`config.mk`:
```
export PLATFORM = asap7
export DESIGN_NAME = serial_word_rx
export DESIGN_NICKNAME = d
export VERILOG_FILES = /design/src/rtl/serial_word_rx.sv
export SDC_FILE = /design/constraint.sdc
export NUM_CORES = 1
export LEC_CHECK = 0
export ABC_AREA = 1
export BUFFER_PORTS_ARGS = -buffer_cell BUFx2_ASAP7_75t_R
export CAP_MARGIN = 20
export CORE_MARGIN = 1.2
export CORE_UTILIZATION = 56
export CORNER = WC
export DETAILED_ROUTE_END_ITERATION = 8
export PLACE_DENSITY = 0.79
export SYNTH_ARGS = -nofsm -noshare
export SYNTH_HDL_FRONTEND = slang
export SYNTH_SLANG_ARGS = --single-unit
```
`constraint.sdc`:
```
# times in ps, capacitances in fF
create_clock -name CLK -period 360 [get_ports CLK]
set_clock_uncertainty 15 [all_clocks]
set_input_delay 18 -clock CLK [delete_from_list [all_inputs] [get_ports CLK]]
set_output_delay 18 -clock CLK [all_outputs]
set_load 1 [all_outputs]
```
`src/rtl/serial_word_rx.sv`:
```
// Serial-to-parallel word receiver. It takes one bit per strobe in either shift direction
// and presents each completed word on Q with a VALID/ACK handshake and a sticky overrun flag.
module serial_word_rx #(
    parameter int WIDTH = 4
) (
    input  logic             CLK,
    input  logic             CLR,
    input  logic             SER,
    input  logic             STB,
    input  logic             DIR,
    input  logic             SYNC,
    input  logic             ACK,
    output logic [WIDTH-1:0] Q,
    output logic             VALID,
    output logic             BUSY,
    output logic             OVF
);

    localparam int CW = $clog2(WIDTH);
    localparam logic [CW-1:0] CNT_LAST = CW'(WIDTH - 1);
    localparam logic [CW-1:0] CNT_ONE  = CW'(1);

    typedef enum logic [0:0] {
        IDLE  = 1'b0,
        SHIFT = 1'b1
    } state_t;

    state_t           state_r;
    logic [CW-1:0]    cnt_r;
    logic [WIDTH-1:0] sr_r;
    logic             ldir_r;
    logic [WIDTH-1:0] q_r;
    logic             valid_r;
    logic             busy_r;
    logic             ovf_r;

    logic             start_s;
    logic             eff_dir_s;
    logic [WIDTH-1:0] sr_base_s;
    logic [CW-1:0]    cnt_base_s;
    logic [WIDTH-1:0] shifted_s;
    logic             complete_s;

    // SYNC restarts framing, so the strobed bit shifts into an empty register as bit 1
    always_comb begin
        start_s    = SYNC || (state_r == IDLE);
        eff_dir_s  = start_s ? DIR : ldir_r;
        sr_base_s  = SYNC ? {WIDTH{1'b0}} : sr_r;
        cnt_base_s = SYNC ? {CW{1'b0}} : cnt_r;
        if (eff_dir_s) begin
            shifted_s = {sr_base_s[WIDTH-2:0], SER};
        end else begin
            shifted_s = {SER, sr_base_s[WIDTH-1:1]};
        end
        complete_s = STB && (cnt_base_s == CNT_LAST);
    end

    // Receive FSM, output register and handshake/overrun flags
    always_ff @(posedge CLK) begin
        if (CLR) begin
            state_r <= IDLE;
            cnt_r   <= {CW{1'b0}};
            sr_r    <= {WIDTH{1'b0}};
            ldir_r  <= 1'b0;
            q_r     <= {WIDTH{1'b0}};
            valid_r <= 1'b0;
            busy_r  <= 1'b0;
            ovf_r   <= 1'b0;
        end else begin
            if (STB) begin
                sr_r   <= shifted_s;
                ldir_r <= eff_dir_s;
                if (complete_s) begin
                    cnt_r   <= {CW{1'b0}};
                    state_r <= IDLE;
                    busy_r  <= 1'b0;
                end else begin
                    cnt_r   <= cnt_base_s + CNT_ONE;
                    state_r <= SHIFT;
                    busy_r  <= 1'b1;
                end
            end else if (SYNC) begin
                cnt_r   <= {CW{1'b0}};
                sr_r    <= {WIDTH{1'b0}};
                state_r <= IDLE;
                busy_r  <= 1'b0;
            end else begin
                cnt_r   <= cnt_r;
                state_r <= state_r;
            end

            // An unacknowledged word is never overwritten; the new one is dropped instead
            if (complete_s && (!valid_r || ACK)) begin
                q_r     <= shifted_s;
                valid_r <= 1'b1;
            end else if (complete_s) begin
                ovf_r   <= 1'b1;
            end else if (valid_r && ACK) begin
                valid_r <= 1'b0;
            end else begin
                valid_r <= valid_r;
            end
        end
    end

    assign Q     = q_r;
    assign VALID = valid_r;
    assign BUSY  = busy_r;
    assign OVF   = ovf_r;

endmodule

```
## Word-level counts from Yosys, hierarchy flattened

Index checks and enable logic that the tools add are counted.

| word-level totals | value |
|---|---|
| register bits | 14 |
| input bits | 7 |
| output and inout port bits | 7 |
| word-level logic and storage cells | 35 |

| operators by class | value |
|---|---|
| add/sub/neg operators | 1 |
| eq/ne operators | 2 |
| mux-type cells | 13 |
| bitwise operators | 2 |
| reductions and logical operators | 10 |

Operator list:

| operator | number |
|---|---|
| 4-bit two-way mux | 3 |
| 1-bit two-way mux | 7 |
| 2-bit two-way mux | 3 |
| 2-bit AND reduction | 2 |
| 2-bit nonzero test | 2 |
| 1-bit logical AND | 3 |
| 2-bit by 1-bit adder with 2-bit output, second input constant | 1 |
| 2-bit == test, second input constant | 1 |
| 1-bit logical OR | 2 |
| 2-bit by 1-bit != test with 1-bit output, second input constant | 1 |
| 1-bit inverter | 2 |
| 1-bit zero test | 1 |

## Longest topological paths before layout

| logic depth | value |
|---|---|
| depth in word-level cells | 6 |
| depth in mapped cells | 6 |
| mapped depth without buffers | 5 |

## Least setup slack after synthesis

Ideal clock, no wire load.

| timing | value |
|---|---|
| kind | flip-flop to flip-flop |
| from | register valid_r, in the netlist VALID |
| to | register q_r[0], in the netlist Q[0] |
| library setup time | 29.6 ps |
| arrival time | 249.7 ps |
| required time | 315.4 ps |
| setup slack | 65.7 ps |
| cell stages (with the launch flop) | 6 |
| buffers on the path | 0 |
| clock period less this slack | 294.3 ps |
| cells stage by stage | DFFHQNx1 > NOR2x2 > INVx1 > NAND3x2 > AOI21x1 > NOR2x2 |

| between the ends | value |
|---|---|
| word-level cells in the longest chain between the ends | 3 |

Ends and longest elaborated chain:

| element | line | text |
|---|---|---|
| start: declaration | 33 | `logic valid_r;` |
| start signal: assignment | 101 | `valid_r <= valid_r;` |
| 1-bit zero test | 93 | `if (complete_s && (!valid_r \|\| ACK)) begin` |
| 1-bit logical OR | 93 |  |
| 1-bit logical AND | 93 |  |
| end signal: assignment | 65 | `q_r <= {WIDTH{1'b0}};` |
| end signal: assignment | 94 | `q_r <= shifted_s;` |
| end: declaration | 32 | `logic [WIDTH-1:0] q_r;` |

Every way passes these cells.
A chain may end at the register's enable or synchronous reset.

## Worst setup path after layout

| timing | value |
|---|---|
| from | register valid_r, in the netlist VALID |
| to | register q_r[2], in the netlist Q[2] |

Same word-level chain as after synthesis.

==> report_table.html <==
<table>
<tr><th>Metric</th><th>Value</th></tr>
<tr><th colspan="2">Status</th></tr>
<tr><td>Run status</td><td>finished clean</td></tr>
<tr><th colspan="2">Clock network</th></tr>
<tr><td>Clock slew at reported path FFs</td><td>approximately 38 ps</td></tr>
<tr><td>Clock latency on the worst-skew pair</td><td>62 ps</td></tr>
<tr><td>Clock H-tree levels</td><td>1</td></tr>
<tr><td>Resize count post-CTS</td><td>0</td></tr>
<tr><td>Clock buffer depth</td><td>2</td></tr>
<tr><td>Total clock buffers created by CTS</td><td>3</td></tr>
<tr><td>Clock tree root driver cell</td><td>BUFx2_ASAP7_75t_R</td></tr>
<tr><td>CTS tree</td><td>done</td></tr>
<tr><td>Clock tree sinks</td><td>14</td></tr>
<tr><th colspan="2">Critical path</th></tr>
<tr><td>Standard cell with the maximum stage delay on the critical path</td><td>DFFHQNx1_ASAP7_75t_R</td></tr>
<tr><td>Cell type group with the largest total delay on the critical path</td><td>simple AND/OR/NAND/NOR gates</td></tr>
<tr><td>Cell Chain, Critical Path</td><td>NOR2x2 &gt; INVx1 &gt; NAND3x2 &gt; AOI21x1 &gt; NOR2x2</td></tr>
<tr><td>Bufs and invs on worst path</td><td>1</td></tr>
<tr><td>Worst setup EP type</td><td>flop</td></tr>
<tr><td>Setup CP Type</td><td>reg2reg</td></tr>
<tr><td>Kind of start point of the critical path</td><td>flop</td></tr>
<tr><td>Delay contributed by the slowest stage of the critical path</td><td>between 90 and 100 ps</td></tr>
<tr><td>Maximum fanout along the worst path</td><td>5</td></tr>
<tr><td>Critical path arrival</td><td>about 340 ps</td></tr>
<tr><td>Data required time at the worst endpoint</td><td>between 300 and 400 ps</td></tr>
<tr><td>Cell with the most instances on the worst path</td><td>NOR2x2_ASAP7_75t_R</td></tr>
<tr><th colspan="2">Die</th></tr>
<tr><td>IO Pins</td><td>14</td></tr>
<tr><td>Core outline area</td><td>21.56 um^2</td></tr>
<tr><td>Die area</td><td>between 50 and 60 um^2</td></tr>
<tr><td>Die Height</td><td>between 7 and 8 um</td></tr>
<tr><td>Row Count</td><td>17</td></tr>
<tr><td>Horiz. Die Dim</td><td>7.192 um</td></tr>
<tr><td>Starting density of the core</td><td>0.5964</td></tr>
<tr><th colspan="2">Power and ir drop</th></tr>
<tr><td>Reported leakage power</td><td>about 180 nW</td></tr>
<tr><td>Sw Share</td><td>0.2833</td></tr>
<tr><td>Proportion of power drawn by the clock network</td><td>0.249</td></tr>
<tr><td>Comb power frac</td><td>0.202</td></tr>
<tr><td>Internal Dissipation</td><td>0.05017 mW</td></tr>
<tr><td>Switching power</td><td>~0.020 mW</td></tr>
<tr><td>Power density over the cells</td><td>~5000 nW/um^2</td></tr>
<tr><td>Max IR drop VDD</td><td>1.976 mV</td></tr>
<tr><td>Final total power</td><td>0.07026 mW</td></tr>
<tr><td>Sequential cell fraction of total power</td><td>0.549</td></tr>
<tr><th colspan="2">Placed design</th></tr>
<tr><td>Placed wire-length estimate</td><td>147.8 um</td></tr>
<tr><td>Port-buffer cells</td><td>13</td></tr>
<tr><td>Final RePlAce weighted congestion</td><td>between 0.4 and 0.5</td></tr>
<tr><th colspan="2">Final layout</th></tr>
<tr><td>Multi-input logic area</td><td>7.377 um^2</td></tr>
<tr><td>Ant. Diodes</td><td>0</td></tr>
<tr><td>Area added between synthesis and finish</td><td>12.35%</td></tr>
<tr><td>FILL cells</td><td>roughly 120</td></tr>
<tr><td>Net total in the final layout</td><td>around 120</td></tr>
<tr><td>Area of all sequential standard cells</td><td>4.082 um^2</td></tr>
<tr><td>Share of final-layout standard cells stronger than drive strength 1</td><td>0.4206</td></tr>
<tr><th colspan="2">Drt</th></tr>
<tr><td>Number of design rule violations left after detail routing</td><td>0</td></tr>
<tr><td>Vias after detailed routing</td><td>755</td></tr>
<tr><td>Number of iterations in the first detailed-routing pass</td><td>2</td></tr>
<tr><td>Total Routed Length</td><td>176 um</td></tr>
<tr><td>Routed wirelength normalized by instance count</td><td>1.248 um</td></tr>
<tr><td>Vias per cell</td><td>about 5.4</td></tr>
<tr><td>Iter 0 DRT Violations</td><td>14</td></tr>
<tr><td>Post-route antenna net violation count</td><td>0</td></tr>
<tr><th colspan="2">Synth</th></tr>
<tr><td>Count of mapped cells out of synthesis</td><td>just over 90</td></tr>
<tr><td>Yosys warning count</td><td>1</td></tr>
<tr><td>Post-Syn Area per Cell</td><td>0.1383 um^2</td></tr>
<tr><td>Post-synthesis cell area</td><td>about 13 um^2</td></tr>
<tr><td>Number of distinct library cell variants in the gate-level netlist after synthesis</td><td>21</td></tr>
<tr><td>Top cells by area, synth</td><td>DFFHQNx1_ASAP7_75t_R (32%), OAI21x1_ASAP7_75t_R (11%), NOR2x2_ASAP7_75t_R (9.1%)</td></tr>
<tr><td>Post-synth top area share</td><td>0.3175</td></tr>
<tr><td>Register bit count reported by yosys</td><td>14</td></tr>
<tr><td>Register area share after synthesis</td><td>0.3175</td></tr>
<tr><td>Area leader, netlist</td><td>DFFHQNx1_ASAP7_75t_R</td></tr>
<tr><td>Nets in the synthesized netlist</td><td>100</td></tr>
<tr><th colspan="2">Timing</th></tr>
<tr><td>Final Hold Vio Count</td><td>0</td></tr>
<tr><td>Count of final setup violators</td><td>0</td></tr>
<tr><td>Measured slew at the worst slew-check pin</td><td>a little over 100 ps</td></tr>
<tr><td>Max Transition Viols Final</td><td>0</td></tr>
<tr><td>Worst-case headroom to the max-slew limit</td><td>0.6792</td></tr>
<tr><td>Share of the clock period used by the worst path after layout</td><td>0.8698</td></tr>
<tr><td>Max Clock Freq</td><td>about 3.2 GHz</td></tr>
<tr><td>Setup TNS</td><td>0 ps</td></tr>
<tr><td>Final min period</td><td>around 310 ps</td></tr>
<tr><td>Setup repair after global routing missed its margin</td><td>no</td></tr>
<tr><th colspan="2">Min path</th></tr>
<tr><td>Type of the tightest min-delay check</td><td>in2reg</td></tr>
<tr><th colspan="2">Global routing</th></tr>
<tr><td>Pin count of the biggest net entering global routing</td><td>10</td></tr>
<tr><td>GRT Overall Usage</td><td>0.04780</td></tr>
<tr><td>Vias in the first global route</td><td>~750</td></tr>
<tr><td>Global-route wire length before repair</td><td>316 um</td></tr>
<tr><td>Aggregate global routing overflow</td><td>0</td></tr>
<tr><th colspan="2">Flow run</th></tr>
<tr><td>Max_cap viols</td><td>0</td></tr>
</table>
## layer usage
| layer | up-vias | share of wire | global-route usage | wire, um |
|---|---|---|---|---|
| M7 | - | 0 | 0 | 0 |
| M6 | 0 | 0 | 0 | 0 |
| M5 | 0 | 0.040 | 0.02523 | 7 |
| M4 | 9 | 0.091 | 0.01966 | 16 |
| M3 | 28 | 0.46 | 0.08897 | 81 |
| M2 | 394 | 0.40 | 0.1009 | 71 |
| M1 | 324 | - | - | - |
## final cells by class
cell class	count	area share
multi-input cells	61	0.5106
well taps	34	0.06862
repair buffers	16	0.08073
inverters	13	0.04238
flip-flops and latches	14	0.2825
clock buffers	3	0.01514
## synth_stat cells (all sizes together)
| cell type | n |
|---|---|
| OR2 | 4 |
| OA21 | 4 |
| NAND3 | 2 |
| DFFHQN | 14 |
| AND2 | 3 |
| AOI21 | 9 |
| OAI21 | 12 |
| INV | 13 |
| NOR3 | 1 |
| NOR2 | 11 |
| OR3 | 1 |
| NAND2 | 8 |
| AO21 | 4 |
| BUF | 5 |
| OA211 | 2 |
## cells by family after synthesis
group	count (synthesis)	synth area share
DFF	14	0.3175
and+or+nand+nor	30	0.3061
AOI/OAI and AO/OA	31	0.2676
buffers and inverters	18	0.1088
## path summary, 6_finish.rpt
| kind | slack, ps | to | from | cells after the start |
|---|---|---|---|---|
| worst min-delay path | 7 | sr_r[1] | STB | 3 |
| worst min register to register | 85 | OVF | OVF | 2 |
| worst max-delay path | 47 | Q[2] | VALID | 5 |
| worst max register to register | 47 | Q[2] | VALID | 5 |
## cells in the final DEF, fill, tap and decap left out, drive strengths merged
cell,instances
NOR2,11
BUF,19
NAND3,2
OAI21,12
AO21,4
DFFHQN,14
OR3,1
INV,13
AOI21,9
OA211,2
NAND2,8
NOR3,1
AND2,3
OA21,4
OR2,4
## worst min-delay path, stage by stage
cell	delay, ps
BUFx2_ASAP7_75t_R	19
BUFx2_ASAP7_75t_R	49
AOI21x1_ASAP7_75t_R	24
## power groups by stage
stage,registers [mW],clock network (mW),logic (mW)
3_5_place_dp,0.0400,0,0.0138
2_1_floorplan,0.0399,0,0.0133
4_1_cts,0.0386,0.0179,0.0143
6_report,0.0386,0.0175,0.0142
3_3_place_gp,0.0399,0,0.0138
5_1_grt,0.0386,0.0192,0.0150
## sequential cells by signal (all words and copies together), names as in the netlist
register	count
OVF	1
ldir_r	1
cnt_r	2
VALID	1
sr_r	4
BUSY	1
Q	4
## what timing repair did
action,CTS,global route
setup buffers,0,0
hold buffers,3,0
hold endpoints to repair,6,0
endpoints found under the setup margin,0,0
## metrics by stage
stage            util  std cells  setup slack [ps]  instance area, um^2  hold WS (ps)
3_3_place_gp   0.6498        135             56.53                14.01         40.25
6_report       0.6700        141             46.86                14.45         7.405
5_1_grt        0.6700        141             36.72                14.45         7.262
3_5_place_dp   0.6498        135             50.05                14.01         40.80
2_1_floorplan       -         93             65.69                12.86         26.98
4_1_cts        0.6700        141             46.93                14.45         7.808
(Power assumes the default switching activity.)
